<file path="src/rtl/writeback_if.sv">
// Shared core types and the AXI-stream style interface carrying wb_t beats
// from the memory stage into writeback.
package core;
    typedef logic [31:0] word_t;
    typedef logic [4:0]  reg_addr_t;

    typedef enum logic [4:0] {
        NULL, LUI, AUIPC, JAL, JALR,
        BEQ, BNE, BLT, BGE, BLTU, BGEU,
        LOAD_BYTE, LOAD_HALF, LOAD_WORD, LOAD_BYTE_U, LOAD_HALF_U,
        STORE_BYTE, STORE_HALF, STORE_WORD,
        ADD, SUB, SLL, SLT, SLTU, XOR, SRL, SRA, OR, AND,
        FENCE, ECALL, EBREAK
    } op_t;

    typedef struct packed {
        op_t op;
    } ctrl_t;

    typedef struct packed {
        reg_addr_t addr;
        word_t     data;
    } rd_t;

    typedef struct packed {
        rd_t rd;
    } data_t;

    typedef struct packed {
        ctrl_t ctrl;
        data_t data;
    } wb_t;

    function automatic logic is_store(input op_t op);
        return op inside {STORE_BYTE, STORE_HALF, STORE_WORD};
    endfunction

    function automatic logic is_branch(input op_t op);
        return op inside {BEQ, BNE, BLT, BGE, BLTU, BGEU};
    endfunction
endpackage

interface axis;
    logic        tvalid;
    logic        tready;
    core::wb_t   tdata;

    modport master (output tvalid, output tdata, input tready);
    modport slave  (input tvalid, input tdata, output tready);
endinterface

</file>
<file path="src/rtl/writeback.sv">
// Writeback stage: commits wb_t beats into the 32x32 register file, counts retirements.
// Optional WRITEBACK_BYPASS_EN: same-cycle write-through forwarding on both read ports.
module writeback #(
    parameter int unsigned XLEN         = 32,
    parameter logic [63:0] INSTRET_INIT = 64'h0
) (
    input  logic            aclk,
    input  logic            aresetn,
    axis.slave              up,
    input  logic            hold,
    input  logic [4:0]      rs1_addr,
    output logic [XLEN-1:0] rs1_data,
    input  logic [4:0]      rs2_addr,
    output logic [XLEN-1:0] rs2_data,
    output logic            retire,
    output logic [63:0]     instret
);

    if (XLEN != $bits(core::word_t)) begin : g_bad_xlen
        $error("writeback: XLEN must equal the width of core::word_t");
    end

    logic [XLEN-1:0] r_regs [0:31];
    logic            r_retire;
    logic [63:0]     r_instret;

    core::op_t       w_op;
    logic [4:0]      w_rd_addr;
    logic [XLEN-1:0] w_rd_data;
    logic            w_accept;
    logic            w_we;
    logic [XLEN-1:0] w_rs1;
    logic [XLEN-1:0] w_rs2;

    assign up.tready = ~hold;

    always_comb begin
        w_op      = up.tdata.ctrl.op;
        w_rd_addr = up.tdata.data.rd.addr;
        w_rd_data = up.tdata.data.rd.data;
        w_accept  = up.tvalid & ~hold;
        w_we      = w_accept & (w_op != core::NULL) & ~core::is_store(w_op)
                  & ~core::is_branch(w_op) & (w_rd_addr != '0);
    end

    // Array is deliberately not reset; a beat arriving in the reset cycle is dropped.
    always_ff @(posedge aclk) begin
        if (aresetn && w_we) begin
            r_regs[w_rd_addr] <= w_rd_data;
        end
    end

    always_ff @(posedge aclk) begin
        if (!aresetn) begin
            r_retire  <= 1'b0;
            r_instret <= INSTRET_INIT;
        end else begin
            r_retire <= w_accept;
            if (w_accept) begin
                r_instret <= r_instret + 64'd1;
            end
        end
    end

    // w_we already excludes rd=0, so forwarding never overrides the x0 zero.
    always_comb begin
        w_rs1 = (rs1_addr == '0) ? '0 : r_regs[rs1_addr];
        w_rs2 = (rs2_addr == '0) ? '0 : r_regs[rs2_addr];
`ifdef WRITEBACK_BYPASS_EN
        if (w_we && (rs1_addr == w_rd_addr)) begin
            w_rs1 = w_rd_data;
        end
        if (w_we && (rs2_addr == w_rd_addr)) begin
            w_rs2 = w_rd_data;
        end
`else
`endif
    end

    assign rs1_data = w_rs1;
    assign rs2_data = w_rs2;
    assign retire   = r_retire;
    assign instret  = r_instret;

endmodule

</file>
<file path="src/flat_wrapper.sv">
// flat-port wrapper written by rule: the top's interface ports become plain ports
module writeback_flat 
#(
    parameter int unsigned XLEN         = 32,
    parameter logic [63:0] INSTRET_INIT = 64'h0
)
  (aclk, aresetn, hold, rs1_addr, rs1_data, rs2_addr, rs2_data, retire, instret, up_tvalid, up_tdata, up_tready);
  axis up_i ();
  input  logic aclk;
  input  logic aresetn;
  input  logic hold;
  input  logic [4:0] rs1_addr;
  output logic [XLEN-1:0] rs1_data;
  input  logic [4:0] rs2_addr;
  output logic [XLEN-1:0] rs2_data;
  output logic retire;
  output logic [63:0] instret;
  input wire logic [$bits(up_i.tvalid)-1:0] up_tvalid;
  input wire logic [$bits(up_i.tdata)-1:0] up_tdata;
  output wire logic [$bits(up_i.tready)-1:0] up_tready;
  assign up_i.tvalid = up_tvalid;
  assign up_i.tdata = up_tdata;
  assign up_tready = up_i.tready;
  writeback #(.XLEN(XLEN), .INSTRET_INIT(INSTRET_INIT)) u_core (.aclk(aclk), .aresetn(aresetn), .up(up_i), .hold(hold), .rs1_addr(rs1_addr), .rs1_data(rs1_data), .rs2_addr(rs2_addr), .rs2_data(rs2_data), .retire(retire), .instret(instret));
endmodule
</file>
<file path="config.mk">
export PLATFORM = ihp-sg13g2
export DESIGN_NAME = writeback_flat
export DESIGN_NICKNAME = d
export VERILOG_FILES = /design/src/rtl/writeback_if.sv /design/src/rtl/writeback.sv /design/src/flat_wrapper.sv
export SDC_FILE = /design/constraint.sdc
export NUM_CORES = 1
export LEC_CHECK = 0
export BUFFER_PORTS_ARGS = -buffer_cell sg13g2_buf_2
export CELL_PAD_IN_SITES_DETAIL_PLACEMENT = 2
export CELL_PAD_IN_SITES_GLOBAL_PLACEMENT = 2
export CORE_MARGIN = 20
export CORE_UTILIZATION = 47
export DETAILED_ROUTE_END_ITERATION = 6
export PLACE_DENSITY_LB_ADDON = 0.1
export SLEW_MARGIN = 20
export SYNTH_ARGS = -nofsm -noshare
export SYNTH_HDL_FRONTEND = slang
export SYNTH_SLANG_ARGS = --single-unit
</file>
<file path="constraint.sdc">
create_clock -name aclk -period 1.74 [get_ports aclk]
set_input_delay 0.261 -clock aclk [delete_from_list [all_inputs] [get_ports aclk]]
set_output_delay 0.261 -clock aclk [all_outputs]
set_load 0.03 [all_outputs]
</file>
Yosys cells after proc, flatten, opt, wreduce, memory -nomap -nowiden. Memories as Yosys holds them, arrays and structs flattened. Index checks and enable logic that the tools add are counted.

Equality and inequality tests: 9. Muxes and demuxes: 4. Reductions and logical operators: 7. Bitwise logic cells: 8. Add/subtract/negate cells: 1.

Operator list (number): adder 64 x 1 -> 64 bit (second input constant) (1); two-way mux 32 bit (2); equality test 5 x 3 -> 1 bit (second input constant) (3); equality test 5 x 4 -> 1 bit (second input constant) (3); equality test 5 bit (second input constant) (3); logical NOT 5 bit (2); nonzero test 5 bit (2); nonzero test 6 bit (1); AND 1 bit (5); NOT 1 bit (3); nonzero test 3 bit (1); two-way mux 1 bit (2); logical AND 1 bit (1).

Flip-flop bits (word level): 65. Output and inout bits: 130. Memories kept: 1. Input port bits: 56. Bits in writable memories: 1024. Logic and storage cells: 32.

Memories: u_core.r_regs (words 32, width 32, read ports 2, clocked after memory_dff 0, write ports 1, line writeback.sv:23) `logic [XLEN-1:0] r_regs [0:31];`.

Depth between registers and ports, before layout. Gate-level depths: netlist (run 1).

Word-level depth: 9. Depth in mapped cells: 9. Gate-level depth less buffers: 5.

Least setup slack after synthesis (run 1). Ideal clock, no wire load.

Kind: in2out. Start point: input rs2_addr[2]. End point: output rs2_data[28]. Data arrival time: 1.484 ns. Cell stages on the path: 8. Slack: -0.005 ns. Data required time: 1.479 ns. Buffers on the path: 4. Path through: buf_2 buf_4 buf_2 buf_2 mux4_1 mux2_1 nor2_1 nor3_1.

Longest elaborated chain between the ends: 2. Elaborated cells on any way between the ends: 3. Those cells by class: mux: 1; reduce/logical: 1; memory: 1.

RTL lines: start, declared (line flat_wrapper.sv:14) `input logic [4:0] rs2_addr;`; memory read (32 x 32 bit) / logical NOT 5 bit (equally long branches); two-way mux 32 bit * (line writeback.sv:68) `w_rs2 = (rs2_addr == '0) ? '0 : r_regs[rs2_addr];`; end, declared (line flat_wrapper.sv:15) `output logic [XLEN-1:0] rs2_data;`.

Mark *: on every way between the ends. The rest lies on a longest branch, timed or not.

==> impl_metrics.toml, run 1 <==
[sta]
finalHoldViolCount = 0
fmax_mhz = 521
worst_slew_pin_slew_ps = 503
grt_setup_unrepaired = "yes"
drv_fanout = 1
fin_crit_ps = 1920
post-route-period-util_pct = 110
fin_ws_ps = -178
totalNegativeSetupSlack_ps = -2490
setup_violations = 43
fin_skew_ps = 7.77
timing.final.max_slew_violations = 0
relSlewSlack_pct = 79.9
whs_ps = 109

[grt]
grt_pass1_vias = 45900
grt_start_max_net_pins = 17
grt.overflow.total = 0
grt_pass1_wl_um = 426000
antenna_found_initial = 0
globalRouteTotalUtil_pct = 14.4

[synth]
netlist_area_sq_um = 105000
synthSimpleGateAreaFrac_pct = 6.88
synth_comb_area_leader = "multiplexers"
netlist.top_cell.by_area = "dfrbpq_1"
ys_seq_area_share_pct = 49.3
synthCells = 4345
synthFlopType = "dfrbpq_1"
yosysUniqueCellTypes = 34
synth_mux_area_share_pct = 36.1
synth_xor_area_share_pct = 0.332
avgSynthCellArea_sq_um = 24.2
synthTopCellsByArea = "dfrbpq_1 49%, mux2_1 22%, mux4_1 14%"
yosys_warnings = 2
synth_top_area_share_pct = 49.3
ys_ff_latch = 1057
synth-compound-area-share_pct = 2.38

[clocking]
cts_tree = "done"
htree_levels = 5
clk_path_buf_depth = 4
clock_sinks = 1057
clk_pin_slew_ps = 20
cts_buffers = 182
clk_latency_ps = 420
cts_root_buf = "buf_16"

[power]
p_sw_mw = 11.9
p_leak_nw = 6400
vdd.ir_drop.worst_v = 0.0209
pwr-share-clk_pct = 36.1
swShare_pct = 18.0
internal_power_mw = 54.4
pwr-share-comb_pct = 9.5
p_per_area_nw_per_um2 = 484
seqPwrFrac_pct = 54.3

[die]
start_util_pct = 47.4
fp.dieW_um = 513
io_pins = 186
dieArea_sq_um = 263000
core_area_sq_um = 221000
rows = 124
die-height_um = 513
tapCellCount = 0

[place]
io_buffers = 185
gp_congestion = 0.488
dp_slack_ps = -405
placed_cells = 5977
hpwl_um = 219000

[setup_path]
start_kind = "register"
worst_r2r_path_depth = 7
rr_endpoint = "u_core.instret[61]"
reg2reg_setup_slack_ps = 140
crit_path_end_kind = "primary output"
startpoint = "u_core.r_regs[6][4]"
worst-path-max-fanout = 3
path_class = "reg -> out"
arrival_ps = 1660
r2r-start = "u_core.instret[3]"
critPathRequiredTime_ps = 1480

[min_path]
hp-class = "in -> reg"
hold_start = "up_tdata[15]"
min_path_cells = 2
whs_endpoint = "u_core.r_regs[13][15]"

[flow_run]
cap_violations = 0

[final_layout]
final_common_cell = "mux2_1"
layout_common_cells = "1242 x mux2_1, 1057 x tiehi, 737 x dfrbpq_1"
fill_cells = 11100
finalNetCount = 6418
fin_cells = 6367
antennaDiodeCount = 0
drive_gt1_share_pct = 23.6
syn2layout_area_growth_pct = 30.6

[detailed_routing]
ant_nets = 0
initialDrtViolationCount = 2917
firstDrtPassIters = 5
vias = 44100
drc_errors = 0
via_per_inst = 6.92
wire_per_inst_um = 49.5
wirelength_um = 315000

[status]
status = "complete, but fails checks"
violations = "max-fanout violations, negative setup slack"
## per-stage QoR
step | power, mW | util (%) | cell area, sq um
final | 66.3 | 61.9 | 137000
after global routing | 67.6 | 61.9 | 137000
after CTS | 65.7 | 61.2 | 136000
after detailed placement | 41.6 | 55.7 | 123000
after global placement | 41.4 | 55.7 | 123000
after floorplan | 39.5 | - | 113000
## synth_stat cells, drive strengths merged, types with 16 or more instances
master,instances
a21oi,77
a221oi,54
a22oi,30
and2,52
and3,16
buf,534
dfrbpq,1057
inv,32
mux2,1253
mux4,397
nand2,166
nand2b,28
nand3,184
nand4,90
nor2,171
nor3,55
nor4,17
o21ai,59
## how the worst max path moves through the flow
stage,to,slack [ps],cells past startpoint
after floorplan,rs2_data[25],10,7
after global placement,rs1_data[3],-400,10
after detailed placement,rs2_data[3],-400,11
after CTS,rs2_data[12],-170,7
after global routing,rs1_data[14],-340,8
final,rs1_data[4],-180,8
## logic make-up after synthesis
kind of cell           Yosys count
XOR/XNOR                        24
multiplexers                  1650
other                            1
buffers and inverters          566
AND/OR/NAND/NOR                815
flip-flops                    1057
AO/OA/AOI/OAI                  232
## per-layer routing
metal / wire [um] / global-route usage [%] / up-vias
Metal5: 4 / 0 / -
Metal4: 13100 / 0.616 / 2
Metal3: 129000 / 21.8 / 1260
Metal2: 173000 / 36.7 / 22300
Metal1: - / - / 20500
## cell type report
type	count	area, sq um	area share (%)
tie	1057	7670	5.60
multi-input combinational	2721	48500	35.4
clock inverter	1	5.44	0.00397
timing repair buffer	1311	19800	14.4
sequential	1057	52400	38.2
inverter	32	178	0.130
clock buffer	188	8530	6.22
## state kept, by name, indices dropped and copies added, names as in the netlist
name	count
u_core.r_regs	992
u_core.retire	1
u_core.instret	64
## power groups by stage
stage	clock network, mW	registers, mW	logic [mW]
after detailed placement	0	36.1	5.50
after floorplan	0	35.7	3.81
after global routing	24.8	36.1	6.66
final	23.9	36.0	6.33
after global placement	0	36.0	5.39
after CTS	23.8	35.9	5.94
## critical path: stages, from the launching register on
cell	delay, ps
dfrbpq_1	190
mux4_1	210
nand2_1	80
nand4_1	190
buf_1	140
nor2_1	140
nor3_2	90
buf_2	100
buf_8	80
## what timing repair did
item,4_1_cts,5_1_grt
hold endpoints to repair,43,1
setup endpoints to repair,64,68
gates resized for setup,516,187
setup buffers,120,98
pin swaps,142,128
hold buffers,15,1
Power figures use the tool's default switching activity.
==> inputs of run 2 (changes only) <==
CELL_PAD_IN_SITES_DETAIL_PLACEMENT = unset   (was 2)
CELL_PAD_IN_SITES_GLOBAL_PLACEMENT = unset   (was 2)
CORE_UTILIZATION = 62   (was 47)
PLACE_DENSITY = 0.83   (was unset)
PLACE_DENSITY_LB_ADDON = unset   (was 0.1)
==> impl_metrics.toml, run 2 (synthesis results as in run 1) <==
[power]
pwr-share-comb_pct = 9.7
p_leak_nw = 3410
p_per_area_nw_per_um2 = 490
swShare_pct = 18.8
seqPwrFrac_pct = 54.1
internal_power_mw = 54.3
pwr-share-clk_pct = 36.2
p_sw_mw = 12.6
vdd.ir_drop.worst_v = 0.00676

[sta]
timing.final.max_slew_violations = 0
post-route-period-util_pct = 117
drv_fanout = 1
worst_slew_pin_slew_ps = 503
relSlewSlack_pct = 79.9
totalNegativeSetupSlack_ps = -5080
fin_skew_ps = 8.49
grt_setup_unrepaired = "yes"
whs_ps = 84.9
fmax_mhz = 491
finalHoldViolCount = 0
fin_ws_ps = -297
setup_violations = 57
fin_crit_ps = 2040

[setup_path]
start_kind = "input port"
cp_slowest_cell = "a221oi_1"
path_delay_family = "buffers and inverters"
critical_path_buf_inv_count = 6
crit_path_end_kind = "primary output"
arrival_ps = 1780
critPathRequiredTime_ps = 1480
r2r-start = "u_core.instret[38]"
worst-path-max-fanout = 8
path_class = "in -> out"
rr_endpoint = "u_core.instret[47]"
crit_chain = "buf_2 -> buf_8 -> buf_4 -> nor2_1 -> buf_2 -> a221oi_1 -> buf_2 -> buf_8"
max_stage_delay_ps = 430
crit_top_cell = "buf_2"
worst_r2r_path_depth = 6
reg2reg_setup_slack_ps = 160

[clocking]
cts_root_buf = "buf_16"
clk_path_buf_depth = 4
htree_levels = 5
clock_sinks = 1057
clk_latency_ps = 420
cts_buffers = 182
cts_tree = "done"
clk_pin_slew_ps = 30

[grt]
grt_pass1_vias = 44800
grt_pass1_wl_um = 397000
grt_start_max_net_pins = 17
globalRouteTotalUtil_pct = 17.2
antenna_found_initial = 2
grt.overflow.total = 0

[place]
gp_congestion = 0.523
hpwl_um = 193000
io_buffers = 185
placed_cells = 5991

[final_layout]
fin_cells = 6343
regArea_sq_um = 52400
layout_common_cells = "1240 x mux2_1, 1057 x tiehi, 740 x dfrbpq_1"
final_core_util_pct = 81.5
largest_reg_flops = 992
fill_cells = 4670
regMostFlops = "u_core.r_regs"
finalNetCount = 6393
syn2layout_area_growth_pct = 30.2
multi_input_area_sq_um = 48600
drive_gt1_share_pct = 23.6
final_common_cell = "mux2_1"

[die]
start_util_pct = 62.6
fp.dieW_um = 451
dieArea_sq_um = 204000
io_pins = 186
die-height_um = 451
tapCellCount = 0
rows = 108
core_area_sq_um = 168000

[detailed_routing]
wirelength_um = 336000
wire_per_inst_um = 53.0
wl_metal4_um = 53900
vias = 51000
via_per_inst = 8.04
initialDrtViolationCount = 6593
drc_errors = 0
firstDrtPassIters = 5
wl_metal2_um = 150000
wl_metal3_um = 129000
ant_nets = 0

[status]
status = "complete, but fails checks"
violations = "max-fanout violations, negative setup slack"

[min_path]
hp-class = "in -> reg"
whs_endpoint = "u_core.r_regs[20][27]"
hold_start = "up_tdata[27]"
min_path_cells = 2

[flow_run]
cap_violations = 0
==> run 2: worst max-delay path by stage <==
stage / cells after the start / slack (ps) / startpoint / end
2_1_floorplan: 7 / 10 / rs2_addr[0] / rs2_data[25]
3_3_place_gp: 11 / -430 / rs2_addr[2] / rs2_data[1]
3_5_place_dp: 11 / -430 / rs2_addr[2] / rs2_data[1]
4_1_cts: 7 / -220 / u_core.r_regs[27][29] / rs2_data[29]
5_1_grt: 6 / -310 / u_core.r_regs[11][22] / rs2_data[22]
6_report: 8 / -300 / rs2_addr[3] / rs2_data[22]
==> run 2: worst reg2reg max path: stages (launching register included) <==
cell	delay (ps)
dfrbpq_1	230
nand4_1	240
nor4_2	300
nand4_1	170
buf_1	180
nor3_1	150
mux2_1	200
==> run 2: final cells by class <==
| cell class | instances | area share, % |
|---|---|---|
| clock buffer | 188 | 6.24 |
| antenna | 1 | 0.00398 |
| timing repair buffer | 1286 | 14.1 |
| inverter | 32 | 0.130 |
| tie | 1057 | 5.61 |
| clock inverter | 1 | 0.00398 |
| multi-input combinational | 2721 | 35.5 |
| sequential | 1057 | 38.3 |
==> run 2: what timing repair did <==
item	in CTS	in global routing
hold buffers	7	4
pin swaps	109	162
hold endpoints to repair	11	4
endpoints found under the setup margin	64	69
setup buffers	73	94
gates resized for setup	387	357
==> run 2: power by group through the flow <==
stage | logic [mW] | clock network [mW] | registers [mW]
2_1_floorplan | 3.81 | 0 | 35.7
3_3_place_gp | 5.22 | 0 | 36.0
3_5_place_dp | 5.32 | 0 | 36.1
4_1_cts | 5.69 | 23.4 | 35.9
5_1_grt | 6.70 | 24.7 | 36.2
6_report | 6.52 | 24.2 | 36.2
==> run 2: stage by stage <==
stage,power [mW],cell area [sq um],setup slack [ps]
6_report,66.9,137000,-297
5_1_grt,67.7,137000,-313
4_1_cts,65.0,134000,-217
3_5_place_dp,41.4,123000,-426
3_3_place_gp,41.2,123000,-431
2_1_floorplan,39.5,113000,9.89
==> run 2: layer usage <==
metal	part of all wire (%)	vias up	track usage (%)
Metal1	-	20400	-
Metal2	45	24900	42.7
Metal5	0.73	-	0.120
Metal4	16	259	2.38
Metal3	38	5452	25.6
==> inputs of run 3 (changes only) <==
PLACE_DENSITY = 0.88   (was 0.83)
==> impl_metrics.toml, run 3 (synthesis results as in run 1) <==
[clocking]
cts_buffers = 182
cts_root_buf = "buf_16"
htree_levels = 5
clk_path_buf_depth = 4
clock_sinks = 1057
clk_pin_slew_ps = 20
cts_tree = "done"
clk_latency_ps = 420

[detailed_routing]
ant_nets = 0
vias = 55700
initialDrtViolationCount = 8787
via_per_inst = 8.71
firstDrtPassIters = 5
wirelength_um = 392000
drc_errors = 0
wire_per_inst_um = 61.4

[sta]
fin_ws_ps = -401
fin_crit_ps = 2140
post-route-period-util_pct = 123
finalHoldViolCount = 0
relSlewSlack_pct = 83.6
drv_fanout = 1
setup_violations = 352
grt_setup_unrepaired = "yes"
fmax_mhz = 467
timing.final.max_slew_violations = 0
whs_ps = 90.5
worst_slew_pin_slew_ps = 412
totalNegativeSetupSlack_ps = -18800
fin_skew_ps = 5.94

[die]
start_util_pct = 62.6
io_pins = 186
dieArea_sq_um = 204000
core_area_sq_um = 168000
tapCellCount = 0
die-height_um = 451
rows = 108
fp.dieW_um = 451

[setup_path]
reg2reg_setup_slack_ps = 20
path_class = "in -> out"
worst-path-max-fanout = 5
worst_r2r_path_depth = 6
start_kind = "input port"
arrival_ps = 1880
rr_endpoint = "u_core.instret[61]"
r2r-start = "u_core.instret[18]"
critPathRequiredTime_ps = 1480
crit_path_end_kind = "primary output"

[status]
status = "complete, but fails checks"
violations = "max-fanout violations, negative setup slack"

[grt]
grt_start_max_net_pins = 17
grt.overflow.total = 0
grt_pass1_wl_um = 482000
globalRouteTotalUtil_pct = 21.4
grt_pass1_vias = 49900
antenna_found_initial = 1

[place]
gp_congestion = 0.525
io_buffers = 185
hpwl_um = 197000

[min_path]
min_path_cells = 2
hp-class = "in -> reg"
hold_start = "up_tdata[25]"
whs_endpoint = "u_core.r_regs[14][25]"

[final_layout]
final_common_cell = "mux2_1"
layout_common_cells = "1248 x mux2_1, 1057 x tiehi, 747 x dfrbpq_1"
multi_input_area_sq_um = 48700
drive_gt1_share_pct = 24.0
final_core_util_pct = 82.2
finalNetCount = 6439
largest_reg_flops = 992
regMostFlops = "u_core.r_regs"
regArea_sq_um = 52300
fill_cells = 3994
syn2layout_area_growth_pct = 31.3

[power]
p_per_area_nw_per_um2 = 493
power.total_mw = 67.9
p_leak_nw = 3490
vdd.ir_drop.worst_v = 0.0128

[flow_run]
cap_violations = 0
-- run 3: cell types whose count changed in the layout (fill, tap and decap cells not counted), sizes merged --
cell	before	now
dlygate4sd3	11	3
buf	1463	1517
-- run 3: what timing repair did --
item,in CTS,in global routing
resized for setup,536,294
setup buffers,125,129
setup endpoints to repair,64,251
endpoints found under the hold margin,3,0
hold buffers,3,0
pin swaps,138,155
-- run 3: how the worst max path moves through the flow --
stage                                from            to  slack, ps
finish                        rs1_addr[3]  rs1_data[10]       -400
global route        u_core.r_regs[21][10]  rs1_data[10]       -470
CTS                 u_core.r_regs[22][10]  rs1_data[10]       -220
detailed placement            rs2_addr[2]  rs2_data[24]       -580
global placement              rs1_addr[3]   rs1_data[1]       -350
floorplan                     rs2_addr[0]  rs2_data[25]         10
-- run 3: area by class of cell --
cell class,count,area share (%)
multi-input combinational,2721,35.3
sequential,1057,38.0
clock buffer,188,6.19
antenna,1,0.00395
timing repair buffer,1332,14.8
clock inverter,1,0.00395
tie,1057,5.57
inverter,32,0.132
-- run 3: worst max-delay path: stages --
cell	delay (ps)
buf_16	70
buf_2	90
buf_8	70
nor4_2	210
buf_4	190
buf_16	90
nand2_1	50
nand4_1	120
buf_4	140
o21ai_1	120
a221oi_1	260
buf_2	190
-- run 3: report_power, final --
part           switching [mW]  internal, mW
clock network            8.72          15.7
logic                    3.51          3.62
registers                1.17          35.1
-- run 3: stage by stage --
stage	instance area, sq um	setup slack [ps]	instances
after CTS	135000	-215	6271
after global routing	138000	-469	6388
after floorplan	113000	9.89	5401
final	138000	-401	6389
after detailed placement	123000	-581	5961
after global placement	123000	-355	5960
-- run 3: per-layer routing --
metal   routed length (um)  global-route usage [%]  vias up
Metal1                   -                       -    20500
Metal2              158000                    50.9    26800
Metal3              143000                    29.1     7760
Metal4               85500                    8.40      582
Metal5                5900                   0.293        -
